--- src/rtl/fetch_stage.sv ---
// rtl/fetch_stage.sv - instruction fetch stage with IF/ID buffer, flush, misalign and timeout faults
module fetch_stage #(
  parameter int          TIMEOUT     = 16,
  parameter logic [31:0] RESET_INSTR = 32'h0000_0000
) (
  input  logic        clk,
  input  logic        rst,
  input  logic [31:0] pc_in,
  output logic        pc_en,
  output logic        imem_req,
  output logic [31:0] imem_addr,
  input  logic [31:0] imem_rdata,
  input  logic        imem_ack,
  input  logic        flush,
  input  logic        id_ready,
  output logic        instr_valid,
  output logic [31:0] instr_out,
  output logic [31:0] instr_pc,
  output logic        fetch_fault,
  output logic [1:0]  fault_cause
);

  typedef enum logic [1:0] {ISSUE, WAIT, FULL, FAULT} state_t;

  localparam int CW = $clog2(TIMEOUT + 1);

  state_t      state, state_nx;
  logic [CW-1:0] cnt, cnt_nx;
  logic        discard, discard_nx;
  logic [31:0] req_pc, req_pc_nx;
  logic        valid_nx, pc_en_nx, fault_nx;
  logic [31:0] out_nx, ipc_nx;
  logic [1:0]  cause_nx;

  // Request is combinational so an ISSUE cycle and its strobe coincide.
  assign imem_req  = !rst && (state == ISSUE) && (pc_in[1:0] == 2'b00);
  assign imem_addr = imem_req ? pc_in : 32'h0;

  always_ff @(posedge clk) begin
    if (rst) begin
      state       <= ISSUE;
      cnt         <= '0;
      discard     <= 1'b0;
      req_pc      <= 32'h0;
      instr_valid <= 1'b0;
      instr_out   <= RESET_INSTR;
      instr_pc    <= 32'h0;
      pc_en       <= 1'b0;
      fetch_fault <= 1'b0;
      fault_cause <= 2'b00;
    end else begin
      state       <= state_nx;
      cnt         <= cnt_nx;
      discard     <= discard_nx;
      req_pc      <= req_pc_nx;
      instr_valid <= valid_nx;
      instr_out   <= out_nx;
      instr_pc    <= ipc_nx;
      pc_en       <= pc_en_nx;
      fetch_fault <= fault_nx;
      fault_cause <= cause_nx;
    end
  end

  always_comb begin
    state_nx   = state;
    cnt_nx     = cnt;
    discard_nx = discard;
    req_pc_nx  = req_pc;
    valid_nx   = instr_valid;
    out_nx     = instr_out;
    ipc_nx     = instr_pc;
    pc_en_nx   = 1'b0;
    fault_nx   = fetch_fault;
    cause_nx   = fault_cause;
    case (state)
      ISSUE: begin
        if (pc_in[1:0] != 2'b00) begin
          state_nx = FAULT;
          fault_nx = 1'b1;
          cause_nx = 2'b01;
        end else begin
          req_pc_nx = pc_in;
          cnt_nx    = '0;
          state_nx  = WAIT;
        end
      end
      WAIT: begin
        cnt_nx = cnt + CW'(1);
        if (imem_ack) begin
          discard_nx = 1'b0;
          if (discard || flush) begin
            state_nx = ISSUE;
          end else begin
            valid_nx = 1'b1;
            out_nx   = imem_rdata;
            ipc_nx   = req_pc;
            pc_en_nx = 1'b1;
            state_nx = FULL;
          end
        end else if (cnt == CW'(TIMEOUT - 1)) begin
          state_nx = FAULT;
          fault_nx = 1'b1;
          cause_nx = 2'b10;
        end else if (flush) begin
          // Response still owed by memory; remember to drop it.
          discard_nx = 1'b1;
        end
      end
      FULL: begin
        if (flush) begin
          valid_nx = 1'b0;
          out_nx   = RESET_INSTR;
          state_nx = ISSUE;
        end else if (id_ready) begin
          valid_nx = 1'b0;
          state_nx = ISSUE;
        end
      end
      FAULT: begin
        valid_nx = 1'b0;
        fault_nx = 1'b1;
      end
    endcase
  end

endmodule

--- config.mk ---
export PLATFORM = ihp-sg13g2
export DESIGN_NAME = fetch_stage
export DESIGN_NICKNAME = d
export VERILOG_FILES = /design/src/rtl/fetch_stage.sv
export SDC_FILE = /design/constraint.sdc
export NUM_CORES = 1
export LEC_CHECK = 0
export ABC_CLOCK_PERIOD_IN_PS = 2200
export BUFFER_PORTS_ARGS = -buffer_cell sg13g2_buf_4
export CORE_MARGIN = 22
export CORE_UTILIZATION = 45
export CTS_CLUSTER_DIAMETER = 150
export DETAILED_ROUTE_END_ITERATION = 12
export PLACE_DENSITY = 0.73
export SLEW_MARGIN = 20
export SYNTH_ARGS = -nofsm -noshare
export SYNTH_HDL_FRONTEND = slang
export SYNTH_SLANG_ARGS = --single-unit
--- constraint.sdc ---
create_clock -name clk -period 2.2 [get_ports clk]
set_input_delay 0 -clock clk [delete_from_list [all_inputs] [get_ports clk]]
set_output_delay 0 -clock clk [all_outputs]
set_load 0.05 [all_outputs]
==> flow_results.org, run 1 <==
** Setup path
- The worst register-to-register path ends at req_pc[15]$_SDFFE_PP0P_.
- Most repeated library cell on the critical path :: sg13g2_buf_1
- CP endpoint kind :: output pin
- The most critical setup path has its startpoint at state[0]$_SDFFE_PP0P_.
- STA classifies the critical path startpoint as a register.
- Critical Path RT :: 2.20 ns
- STA puts the critical path data arrival time at 1.63 ns.
- In this design, the largest share of critical-path delay is due to buffers and inverters.
- Critical path's slowest cell :: sg13g2_buf_1
- The critical path is of the reg -> out type.
- Together, buffers and inverters on the worst path number 5.
- Setup slack on the worst reg-to-reg path comes out at 0.65 ns.
- Number of cells on the worst reg-to-reg path :: 6
- Critical path, cell by cell :: buf_1, inv_1, nand3_1, nor2_1, buf_1, buf_1, and2_1, buf_4
- Delay of the slowest cell on the worst path :: 0.22 ns
- Max FO, Critical Path :: 8
- Worst r2r src :: state[1]$_SDFFE_PP0P_

** Clock tree
- Bufs on Longest Clock Path :: 2
- Total clock sinks :: 109
- Clock tree from TritonCTS :: done
- Clk Tree Root Cell :: sg13g2_buf_8
- In this run, CTS created clock tree buffers numbering 17.
- # H-tree levels :: 4
- In this run the post-CTS setup repair buffer count came out at 0.
- After clock tree synthesis, the clock-pin slew on the worst setup and hold paths is 0.03 ns.
- Clock latency on the worst-skew pair, taken at its later pin, is 0.30 ns.

** Global routing
- Global-route total usage across every layer :: 0.0863
- The first global-routing pass estimated 32900 um of wire.
- The number of antenna violations at the first check in global routing is 0.
- The number of global-route vias before repair was 4700.
- Pin count of the biggest net entering global routing :: 17
- Total gr overflow :: 0

** Layout
- Final design utilization :: 0.733
- Post-route cell area :: 13900 um2
- Area overhead of the layout relative to synthesis :: 58.7%
- Fraction of final layout cells sized beyond drive strength 1 :: 0.209
- The library cell used most frequently in the layout, excluding fill and tap cells, is sg13g2_buf_4.
- Diodes inserted :: 0
- The top cell types in the final layout, fill and taps aside, are sg13g2_buf_4 (168), sg13g2_nand2_1 (158), sg13g2_dfrbpq_1 (109), sg13g2_tiehi (109), sg13g2_dlygate4sd3_1 (70).
- For this run, the post-layout net count is 969.
- The layout has 808 filler cells.

** Hold path
- Origin of the worst min-delay path :: rst
- In this run the worst hold path is classified as in -> reg.
- The path with the worst hold slack has its endpoint at instr_valid$_SDFFE_PP0P_.
- Worst hold path stage count :: 3

** STA
- On the final layout, the worst clock skew is 0.0168 ns.
- At the pin with the least slew margin, the transition time is 0.507 ns.
- Setup-failing EPs final :: 0
- Maximum operating frequency :: 0.614 GHz
- For the finished layout, the period the worst path requires is 1.63 ns.
- Once routing completed, OpenROAD measured the worst setup slack at 0.572 ns.
- RSZ-0062 raised after global routing :: false
- Max-slew violation total from the final report :: 0
- Relative slew slack :: 0.798
- The number of max-fanout violations in the final report came to 1.
- The number of failing hold endpoints at the final stage is 0.
- For the final routed database, the setup TNS stands at 0 ns.
- Of the available clock period, the critical path in the final layout requires 0.740.

** Placed design
- Final weighted congestion of routability-driven global placement :: 0.591
- Setup WS pre-CTS :: 0.589 ns
- Once detailed placement completed, the half-perimeter wirelength came to 15900 um.
- Post-place instance area :: 12000 um2
- During placement, the flow inserted port buffers numbering 168.

** Power
- In this run the static leakage power is 442 nW.
- For this design the ratio of total power to cell area is 350 nW/um2.
- Total power for the finished layout comes to 4.86 mW.
- IR analysis of the VDD net gives a maximum drop of 0.00693 V.

** Synthesis
- Mean area per synthesized cell :: 16.7 um2
- In this run, distinct cell masters in the synthesized netlist total 27.
- Cell type contributing the most total cell area after synthesis :: sg13g2_dfrbpq_1
- The synthesized design contains 109 register bits.
- The share of synthesized area in the top cell type comes to 0.611.
- In this run the cell area of the synthesized design comes to 8750 um2.
- Seq/Total Area, Yosys :: 0.611
- Cell count after synthesis :: 524
- Area contributors post-synth :: sg13g2_dfrbpq_1 (61%), sg13g2_nand2_1 (13%), sg13g2_a21oi_1 (7.2%)
- For this run, the number of Yosys warnings is 1.

** Die
- Across the placement rows, the number of tap cells is 0.
- Measured along the y axis, the die boundary spans 183 um.
- After floorplanning, the core was divided into 36 placement rows.
- Die ar. :: 33600 um2
- The initial utilization of the core area, before any placement, comes to 0.462.
- The core region is 18900 um2.
- During I/O placement, the number of pins put on the boundary was 171.
- The die is 183 um wide.

** Drt
- Wires add up to 21400 um.
- In this run the remaining antenna-violating nets after routing total 0.
- Detailed-route DRC error count :: 0
- After detailed routing, the average wire length per cell comes to 23.7 um.
- Iteration-0 DRC count of the detailed router :: 156
- Via density :: 4.89
- Count of vias placed by the detailed router :: 4406
- Drt pass-1 iters :: 4

** Status
- Status :: finished with violations
- The checks that failed: max-fanout violations.

** Job
- Max Cap Viol :: 0
## timing repair
item	4_1_cts	5_1_grt
endpoints found under the hold margin	66	0
resized for setup	0	0
hold buffers	70	0
## cells in the mapped netlist
cell type,instances
sg13g2_tielo,1
sg13g2_inv_1,35
sg13g2_nor3_1,6
sg13g2_nor4_2,1
sg13g2_or3_1,1
sg13g2_xnor2_1,1
sg13g2_or2_1,2
sg13g2_nor2_1,12
sg13g2_mux2_1,1
sg13g2_a22oi_1,2
sg13g2_a221oi_1,1
sg13g2_nor3_2,1
sg13g2_buf_8,5
sg13g2_nand4_1,2
sg13g2_and2_1,33
sg13g2_nand2_1,158
sg13g2_o21ai_1,37
sg13g2_tiehi,1
sg13g2_nor2b_1,3
sg13g2_and3_1,1
sg13g2_nand3_1,3
sg13g2_buf_1,30
sg13g2_nand3b_1,1
sg13g2_dfrbpq_1,109
sg13g2_nor4_1,2
sg13g2_a21oi_1,69
sg13g2_nand2b_1,6
## final cells by class
| type | instances | area (um2) | share of cell area |
|---|---|---|---|
| inverters | 35 | 191 | 0.0137 |
| multi-input cells | 343 | 2860 | 0.206 |
| clock buffers | 17 | 749 | 0.0540 |
| tie cells | 111 | 806 | 0.0581 |
| repair buffers | 283 | 3910 | 0.282 |
| flip-flops and latches | 109 | 5340 | 0.385 |
| clock inverters | 3 | 16.3 | 0.00118 |
## stage by stage
| step | hold WS, ns | instances |
|---|---|---|
| global route | 0.00609 | 901 |
| finish | 0.0143 | 901 |
| floorplan | 0.0956 | 633 |
| global placement | 0.161 | 811 |
| detailed placement | 0.165 | 811 |
| CTS | 0.00773 | 901 |
## metal layers
layer / global-route usage / wire length, um / up-vias
Metal4: 0.000403 / 286 / 0
Metal5: 0 / 0 / -
Metal3: 0.131 / 9110 / 67
Metal2: 0.225 / 12000 / 1938
Metal1: - / - / 2401
## power by group
group,switching [mW],internal (mW)
Sequential,0.0238,2.76
Combinational,0.231,0.204
Clock,0.549,1.09
## how the worst max path moves through the flow
stage	end	cells past startpoint
after global placement	req_pc[14]$_SDFFE_PP0P_	6
after CTS	imem_addr[2]	8
after global routing	imem_addr[7]	8
after floorplan	imem_addr[22]	7
final	imem_addr[7]	8
after detailed placement	req_pc[5]$_SDFFE_PP0P_	6
## tightest hold or removal path, stage by stage
cell and delay [ns]:
sg13g2_buf_4 0.07, sg13g2_buf_1 0.14, sg13g2_a221oi_1 0.06
## cells by family after synthesis
logic type,share of synthesized area
buffers and inverters,0.0602
multiplexers,0.00207
flip-flops,0.611
other,0.00166
AND/OR/NAND/NOR,0.210
XOR/XNOR,0.00166
AO/OA/AOI/OAI,0.114
## state kept, by name, summed over array words and instances, names as in the netlist
register / cells
req_pc: 32
fetch_fault: 1
cnt: 5
state: 2
instr_pc: 32
discard: 1
fault_cause: 2
pc_en: 1
instr_out: 32
instr_valid: 1
Note: power is estimated with default switching activity, not from simulation.
==> inputs of run 2 (changes only) <==
--- a/config.mk
+++ b/config.mk
@@ -5,7 +5,8 @@
 export SDC_FILE = /design/constraint.sdc
 export NUM_CORES = 1
 export LEC_CHECK = 0
-export ABC_CLOCK_PERIOD_IN_PS = 2200
+export ABC_AREA = 1
+export ABC_CLOCK_PERIOD_IN_PS = 1700
 export BUFFER_PORTS_ARGS = -buffer_cell sg13g2_buf_4
 export CORE_MARGIN = 22
 export CORE_UTILIZATION = 45
==> constraint.sdc (replaced) <==
create_clock -name clk -period 1.7 [get_ports clk]
set_input_delay 0 -clock clk [delete_from_list [all_inputs] [get_ports clk]]
set_output_delay 0 -clock clk [all_outputs]
set_load 0.05 [all_outputs]
==> run 2 against run 1 <==
  * The run still ends with max-fanout violations unresolved
  * Routed wire length is 1.9% higher
  * Count of clock-buffer cells in the layout stayed put
  * Non-clock buffer count is 16 higher
  * Total power is 24% higher
  * Worst hold slack better by 0.0096 ns
  * Critical endpoint is now imem_addr[8]
  * Utilization is 1.2 points lower
  * First-iteration DRC count is 22% higher
  * Global-route usage is 0.37 points higher
  * Combinational power is 120% higher
==> flow_results.org, run 2 <==
** STA
- The relative slew slack came to 0.917 (+0.119).
- The final setup TNS is 0 ns (unchanged).
- Worst-case clock skew :: 0.00269 ns (-0.0141 ns)
- Max-fanout violation count :: 1 (unchanged)
- The worst hold slack was 0.0240 ns (+0.00964 ns).
- The worst-case setup margin in the final layout was 0.152 ns (-0.421 ns).
- Timing would allow up to 0.646 GHz.
- Max-slew violation total from the final report :: 0 (unchanged)
- The final number of setup-violating endpoints is 0 (unchanged).
- The worst-margin pin slew is 0.208 ns (-0.299 ns).
- Number of hold-slack violations in the final timing report :: 0 (unchanged)
- Of the available clock period, the critical path in the final layout requires 0.911.
- Setup repair after global routing could not meet its margin everywhere.
- After layout, the minimum clock period comes to 1.55 ns.

** Synthesis
- Most repeated cell in the gate-level netlist after synthesis :: sg13g2_dfrbpq_1
- Area contributors post-synth :: sg13g2_dfrbpq_1 (62%), sg13g2_o21ai_1 (7.2%), sg13g2_nor2_1 (5.8%)
- Mean area per synthesized cell :: 17.0 um2 (+1.6%)
- Count of different cell masters after synthesis :: 23 (-15%)
- Synthesis-stage register bit count :: 109 (unchanged)
- The part of the Yosys area used for sequential elements came to 0.623 (+0.0120).
- Area fraction of the dominant cell type after synthesis :: 0.623 (+0.0120)
- Summed over all instances, the cell type with the most area after synthesis is sg13g2_dfrbpq_1.
- Flip-flop cell with the highest count after synthesis :: sg13g2_dfrbpq_1
- The number of synthesis warnings came to 1 (unchanged).
- Cell area after synthesis :: 8580 um2 (-1.9%)
- Counting instances in the post-synthesis netlist gives the leading cell types as sg13g2_dfrbpq_1 (109), sg13g2_inv_1 (72), sg13g2_nor2_1 (69).
- Cell count after synthesis :: 506 (-3.4%)

** Clock tree
- Total clock sinks :: 109 (unchanged)
- TritonCTS built the clock tree.
- The clock-pin slew of the registers on the worst-case setup and hold paths came to 0.04 ns (about the same).
- # H-tree levels :: 4 (unchanged)
- The number of buffers on the longest clock path was 2 (unchanged).
- Clock latency of the later-clocked register in the worst-skew pair :: 0.34 ns (+0.04 ns)
- The root buffer cell chosen for the clock tree is sg13g2_buf_4.
- The number of buffers created by CTS was 17 (unchanged).

** Global routing
- The number of antenna violations at the first check in global routing came to 0 (unchanged).
- Via count of the first global-routing pass :: 4846 (+3.1%)
- The global-route wire length before repair was 33700 um (+2.5%).
- Global-route total usage across every layer :: 0.0900 (+0.00369)
- The Metal3 demand-to-capacity share in global routing came to 0.144 (+0.0128).
- The Metal4 usage in global routing came to 0.00489 (+0.00448).
- The total grt overflow is 0 (unchanged).
- The Metal2 track utilization from global routing came to 0.220 (-0.00438).
- Metal2 is the most crowded layer.
- The pin count of the biggest net entering global routing was 17 (unchanged).

** Power
- The portion of total power attributed to the clock network was 0.215 (-0.123).
- The power density over the cells was 446 nW/um2 (+27%).
- The share of power burned in combinational logic was 0.161 (+0.072).
- The worst-case vdd ir drop is 0.00432 V (-38%).
- Switching share of power :: 0.202 (+0.0362)
- The power spent charging and discharging nets is 1.21 mW (+51%).
- The total power of the final layout is 6.02 mW (+24%).
- The internal power came to 4.81 mW (+19%).
- Seq pwr share :: 0.624 (+0.051)
- The cell leakage power came to 449 nW (+1.7%).

** Die
- Die ar. :: 33100 um2 (-1.5%)
- Floorplan die width :: 182 um (-0.73%)
- Area of the placeable core :: 18700 um2 (-1.0%)
- Starting Density :: 0.458 (-0.00408)
- I/O Pins :: 171 (unchanged)
- Std-Cell Rows :: 36 (unchanged)
- The floorplan die height was 182 um (-0.73%).
- The number of tap cells inserted is 0 (unchanged).

** Setup path
- Buffers & Inverters on Critical Path :: 6 (+1)
- The data arrival time of the critical path is 1.55 ns (-0.08 ns).
- The worst setup path is launched from a register.
- CP endpoint kind :: output pin
- Endpoint of the worst register-to-register path :: instr_out[9]$_SDFFE_PP0P_
- Worst r2r src :: state[0]$_SDFFE_PP0P_
- Critical path's slowest cell :: sg13g2_dfrbpq_1
- Max FO, Critical Path :: 8 (unchanged)
- Number of cells on the worst reg-to-reg path :: 8 (+2)
- The cell family contributing the most delay on the critical path is buffers and inverters.
- Delay of the slowest cell on the worst path :: 0.21 ns (about the same)
- Category of the most critical setup path :: reg -> out
- The register-to-register path setup slack was 0.21 ns (-0.44 ns).
- Traced cell by cell, the critical path runs through inv_1, nand2_2, inv_1, nand2_2, nor2_2, inv_2, buf_2, buf_2, nor2_1, buf_4.
- Critical Path RT :: 1.70 ns (-0.50 ns)

** Layout
- Fraction of final layout cells sized beyond drive strength 1 :: 0.222 (+0.0132)
- The number of diodes was 0 (unchanged).
- Final design utilization :: 0.720 (-0.0121)
- Relative to the synthesized area, the layout overhead comes to 57.4%.
- The top cell types in the final layout, fill and taps aside, are sg13g2_buf_4 (168), sg13g2_dfrbpq_1 (109), sg13g2_tiehi (109).
- Registers with the most flip-flops :: instr_out x32, instr_pc x32, req_pc x32
- Post-route cell area :: 13500 um2 (-2.7%)
- The post-layout instance count excluding filler cells came to 897 (-0.44%).
- The number of fillers in the final layout was 801 (-0.87%).
- Post-layout nets :: 965 (-0.41%)
- Leaving out fill and tap cells, the most frequent cell in the layout is sg13g2_buf_4.

** Status
- The final reports fail on max-fanout violations.
- Status :: finished with violations

** Placed design
- The number of placed cells counting well taps was 805 (-0.74%).
- The final weighted congestion of routability-driven global placement was 0.604 (+2.1%).
- The placement-stage worst setup slack is 0.401 ns (-0.188 ns).
- The half-perimeter wire length after detailed placement is 16200 um (+2.2%).
- Post-place instance area :: 11900 um2 (-0.38%)
- The total of buffers placed on input and output ports is 168 (unchanged).

** Drt
- The post-detailed-route count of antenna-violating nets came to 0 (unchanged).
- The number of DRC violations after detailed-routing iteration 0 was 191 (+22%).
- The number of remaining DRC errors was 0 (unchanged).
- The number of vias per cell after detailed routing is 5.05 (+3.3%).
- Count of vias placed by the detailed router :: 4533 (+2.9%)
- The wire length per cell after detailed routing was 24.3 um (+2.4%).
- Drt pass-1 iters :: 4 (unchanged)
- The total wire length after detailed routing was 21800 um (+1.9%).

** Job
- The number of max-capacitance violations reported is 0 (unchanged).

** Hold path
- Hold-critical path endpoint :: cnt[2]$_SDFFE_PP0P_
- The count of cells along the worst hold path came to 5 (+2).
- The worst hold path begins at pc_in[0].
- The path class of the tightest hold or removal check is in -> reg.
run 2: changes by cell type in the layout (fill, tap and decap cells not counted), sizes merged, moves of 31 or more:
| cell | delta |
|---|---|
| a22oi | +31 |
| and2 | -31 |
| inv | +40 |
| nand2 | -139 |
| nor2 | +60 |
| o21ai | +31 |
run 2: cell type report:
type                    instances  area [um2]  area share
clock buffers                  17         392      0.0290
clock inverters                 3        16.3     0.00121
inverters                      75         414      0.0306
multi-input cells             283        2500       0.185
flip-flops and latches        109        5340       0.395
tie cells                     111         806      0.0596
repair buffers                299        4040       0.299
run 2: worst register-to-register path, delay by kind of cell (launching register included):
kind | cells | stage delay, ns
buf+inv | 4 | 0.70
simple gates | 3 | 0.35
compound gates | 1 | 0.11
flops | 1 | 0.22
run 2: power by group through the flow:
stage	Clock, mW	Combinational (mW)	Sequential [mW]
global placement	0	0.835	3.79
floorplan	0	0.345	3.94
detailed placement	0	0.850	3.79
CTS	1.33	0.954	3.75
finish	1.30	0.970	3.75
global route	1.43	1.05	3.76
run 2: what timing repair did:
action                                  CTS  global route
resized for setup                         0             5
endpoints found under the hold margin    67             0
hold buffers                             70             0
endpoints found under the setup margin    0            16
setup buffers                             0             2
run 2: cells by family (layout without fill, tap and decap cells):
kind of cell           after synthesis  in the layout  synth area share
other                                2            111           0.00169
AOI/OAI and AO/OA                  145            145             0.160
DFF                                109            109             0.623
buffers and inverters              112            394            0.0850
and+or+nand+nor                    138            138             0.131
run 2: worst max path at each step:
| stage | startpoint | to | slack (ns) | depth (start not counted) |
|---|---|---|---|---|
| final | state[1]$_SDFFE_PP0P_ | imem_addr[8] | 0.15 | 10 |
| after global routing | state[1]$_SDFFE_PP0P_ | imem_addr[8] | -0.01 | 10 |
| after CTS | state[1]$_SDFFE_PP0P_ | imem_addr[10] | 0.08 | 10 |
| after detailed placement | state[0]$_SDFFE_PP0P_ | instr_out[29]$_SDFFE_PP0P_ | 0.40 | 7 |
| after global placement | state[0]$_SDFFE_PP0P_ | instr_out[12]$_SDFFE_PP0P_ | 0.46 | 7 |
| after floorplan | state[1]$_SDFFE_PP0P_ | imem_addr[10] | 0.46 | 8 |
run 2: per-layer routing:
| metal | vias to the layer above | routed length [um] |
|---|---|---|
| Metal5 | - | 0 |
| Metal1 | 2422 | - |
| Metal3 | 99 | 9860 |
| Metal2 | 2012 | 11300 |
| Metal4 | 0 | 618 |
==> inputs of run 3 (changes only) <==
--- a/config.mk
+++ b/config.mk
@@ -12,7 +12,7 @@
 export CORE_UTILIZATION = 45
 export CTS_CLUSTER_DIAMETER = 150
 export DETAILED_ROUTE_END_ITERATION = 12
-export PLACE_DENSITY = 0.73
+export PLACE_DENSITY_LB_ADDON = 0.25
 export SLEW_MARGIN = 20
 export SYNTH_ARGS = -nofsm -noshare
 export SYNTH_HDL_FRONTEND = slang
==> run 3 against run 2 <==
  * The flow still finishes with violations (max-fanout violations)
  * First-iteration DRC count is 15% lower
  * Utilization shrank 0.33 points
  * Register-to-register slack hardly changed
  * Final area down 0.46%
  * Setup slack improved by 0.032 ns
  * Global-route usage decreased by 0.46 points
  * Sequential power hardly changed
  * Non-clock buffer count down 6
  * Total power decreased by 0.27%
  * Combinational power fell by 1%
  * Routed wire length decreased by 4.1%
  * Cell count down 0.67%
  * Critical endpoint is now imem_addr[30]
  * Largest cell class unchanged
  * Largest power group unchanged
  * Highest routed layer unchanged
==> flow_results.org, run 3 (synthesized netlist as in run 2, its figures left out) <==
** Global routing
- The number of antenna violations at the first check in global routing is 0 (unchanged).
- Global-route total usage across every layer :: 0.0855 (-0.00455)
- Total gr overflow :: 0 (unchanged)
- The global-route wire length before repair is 32200 um (-4.6%).
- The number of global-route vias before repair is 4634 (-4.4%).
- The pin count of the biggest net entering global routing was 17 (unchanged).

** Clock tree
- Setup bufs post-CTS :: 0 (unchanged)
- The insertion delay to the later sink of the worst-skew pair was 0.33 ns (about the same).
- The H-tree depth is 4 (unchanged).
- Clock-pin slew on the worst setup and hold paths :: 0.04 ns (about the same)
- Total clock sinks :: 109 (unchanged)
- The root buffer cell chosen for the clock tree is sg13g2_buf_4.
- The number of buffers created by CTS came to 17 (unchanged).
- The number of buffers on the longest clock path is 2 (unchanged).
- Clock tree from TritonCTS :: done

** Power
- Worst vdd ir :: 0.00537 V (+24%)
- P_leak :: 449 nW (about the same)
- Total power of the final layout :: 6.00 mW (-0.27%)
- The power density over the cells came to 447 nW/um2 (+0.19%).

** STA
- The minimum clock period after layout came to 1.52 ns (-0.0322 ns).
- Number of hold-slack violations in the final timing report :: 0 (unchanged)
- Max-slew violation total from the final report :: 0 (unchanged)
- Setup repair after global routing left no endpoint under its margin.
- The worst-margin pin slew was 0.301 ns (+0.0931 ns).
- The setup skew after layout was 0.00326 ns (+0.000569 ns).
- Final cycle utilization of the critical path :: 0.892 (-0.0189)
- Worst-case setup margin in the final layout :: 0.184 ns (+0.0322 ns)
- The number of max-fanout violations in the final report was 1 (unchanged).
- The final setup TNS came to 0 ns (unchanged).
- Final worst hold slack :: 0.0425 ns (+0.0185 ns)
- Maximum operating frequency :: 0.660 GHz (+2.1%)
- Setup-failing EPs final :: 0 (unchanged)
- Relative slew slack :: 0.880 (-0.0371)

** Drt
- Drt pass-1 iters :: 5 (+1)
- Avg WL per Cell :: 23.4 um (-3.4%)
- Count of vias placed by the detailed router :: 4425 (-2.4%)
- Antenna Violating Nets Remaining :: 0 (unchanged)
- The number of remaining DRC errors was 0 (unchanged).
- The number of DRC violations after detailed-routing iteration 0 was 162 (-15%).
- The total wire length after detailed routing is 20900 um (-4.1%).
- The number of vias per cell after detailed routing was 4.97 (-1.7%).

** Placed design
- Number of placed instances, taps included :: 802 (-0.37%)
- Setup WS pre-CTS :: 0.407 ns (+0.00595 ns)
- The half-perimeter wire length after detailed placement came to 15900 um (-1.7%).
- The total of buffers placed on input and output ports was 168 (unchanged).
- The standard cell area after detailed placement came to 11900 um2 (-0.18%).
- Final weighted congestion of routability-driven global placement :: 0.604 (about the same)

** Setup path
- CP endpoint kind :: output pin
- Critical path, cell by cell :: inv_1, nand2_2, inv_1, nand2_2, nor2_2, inv_2, buf_1, buf_2, nor2_1, buf_4
- The required time of the critical path is 1.70 ns (about the same).
- Crit path arrival time :: 1.52 ns (-0.03 ns)
- The largest incremental delay on the critical path is 0.22 ns (about the same).
- The worst setup path is launched from a register.
- Category of the most critical setup path :: reg -> out
- Critical path's slowest cell :: sg13g2_dfrbpq_1
- The largest fanout on the critical path came to 8 (unchanged).

** Die
- Overall die height :: 182 um (unchanged)
- The number of placement rows came to 36 (unchanged).
- Floorplan die width :: 182 um (unchanged)
- Starting Density :: 0.458 (unchanged)
- The core region area was 18700 um2 (unchanged).
- The number of tap cells inserted came to 0 (unchanged).
- The floorplan die area came to 33100 um2 (unchanged).
- I/O Pins :: 171 (unchanged)

** Layout
- Post-layout nets :: 959 (-0.62%)
- Leaving out fill and tap cells, the most frequent cell in the layout is sg13g2_buf_4.
- The largest registers in the layout are instr_out x32, instr_pc x32, req_pc x32.
- The share of cells above drive strength 1 was 0.224 (+0.00262).
- Fill cell total of the finished layout :: 811 (+1.2%)
- The area used by multi-input combinational logic is 2490 um2 (-0.15%).
- Area overhead of the layout relative to synthesis :: 56.7%
- Final design utilization :: 0.717 (-0.00329)
- Diodes inserted :: 0 (unchanged)
- Commonest non-fill, non-tap cells in the layout :: sg13g2_buf_4 (169), sg13g2_dfrbpq_1 (109), sg13g2_tiehi (109)
- Register cell area after layout :: 5340 um2 (unchanged)
- The final instance area came to 13400 um2 (-0.46%).
- Fin cells :: 891 (-0.67%)

** Hold path
- Min-Delay Path Class :: in -> reg

** Status
- The checks that failed: max-fanout violations.
- Status :: finished with violations

** Job
- The number of max-capacitance violations reported is 0 (unchanged).
==> run 3: path summary, 6_finish.rpt <==
check / from / cells past startpoint / endpoint / slack [ns]
hold reg to reg: cnt[4]$_SDFFE_PP0P_ / 1 / cnt[4]$_SDFFE_PP0P_ / 0.29
setup / recovery: state[1]$_SDFFE_PP0P_ / 10 / imem_addr[30] / 0.18
hold / removal: pc_in[0] / 5 / fault_cause[0]$_SDFFE_PP0P_ / 0.04
setup reg to reg: state[0]$_SDFFE_PP0P_ / 8 / discard$_SDFFE_PP0P_ / 0.21
==> run 3: timing repair <==
item                                   4_1_cts  5_1_grt
setup endpoints to repair                    0       17
hold buffers                                69        0
endpoints found under the hold margin       70        0
resized for setup                            0        5
==> run 3: layout make-up <==
class / instances / share of cell area
inverter: 75 / 0.0308
sequential: 109 / 0.397
clock buffer: 17 / 0.0291
tie: 111 / 0.0599
multi-input combinational: 283 / 0.186
timing repair buffer: 293 / 0.296
clock inverter: 3 / 0.00121
==> run 3: routing by layer <==
layer	wire length [um]	vias up	share of wire	global-route usage
Metal5	0	-	0	0
Metal3	10000	69	0.48	0.145
Metal4	308	0	0.015	0.000950
Metal1	-	2401	-	-
Metal2	10600	1955	0.51	0.203
==> run 3: worst max-delay path: cells and delay by family (launching register included) <==
family                 cells  cell delay, ns
flip-flops                 1            0.22
buffers and inverters      6            0.61
AND/OR/NAND/NOR            4            0.34
==> run 3: power by group <==
| group | total (mW) | switching, mW | internal [mW] |
|---|---|---|---|
| Clock | 1.29 | 0.575 | 0.715 |
| Combinational | 0.960 | 0.561 | 0.398 |
| Sequential | 3.75 | 0.0661 | 3.69 |
| Total | 6.00 | 1.20 | 4.80 |
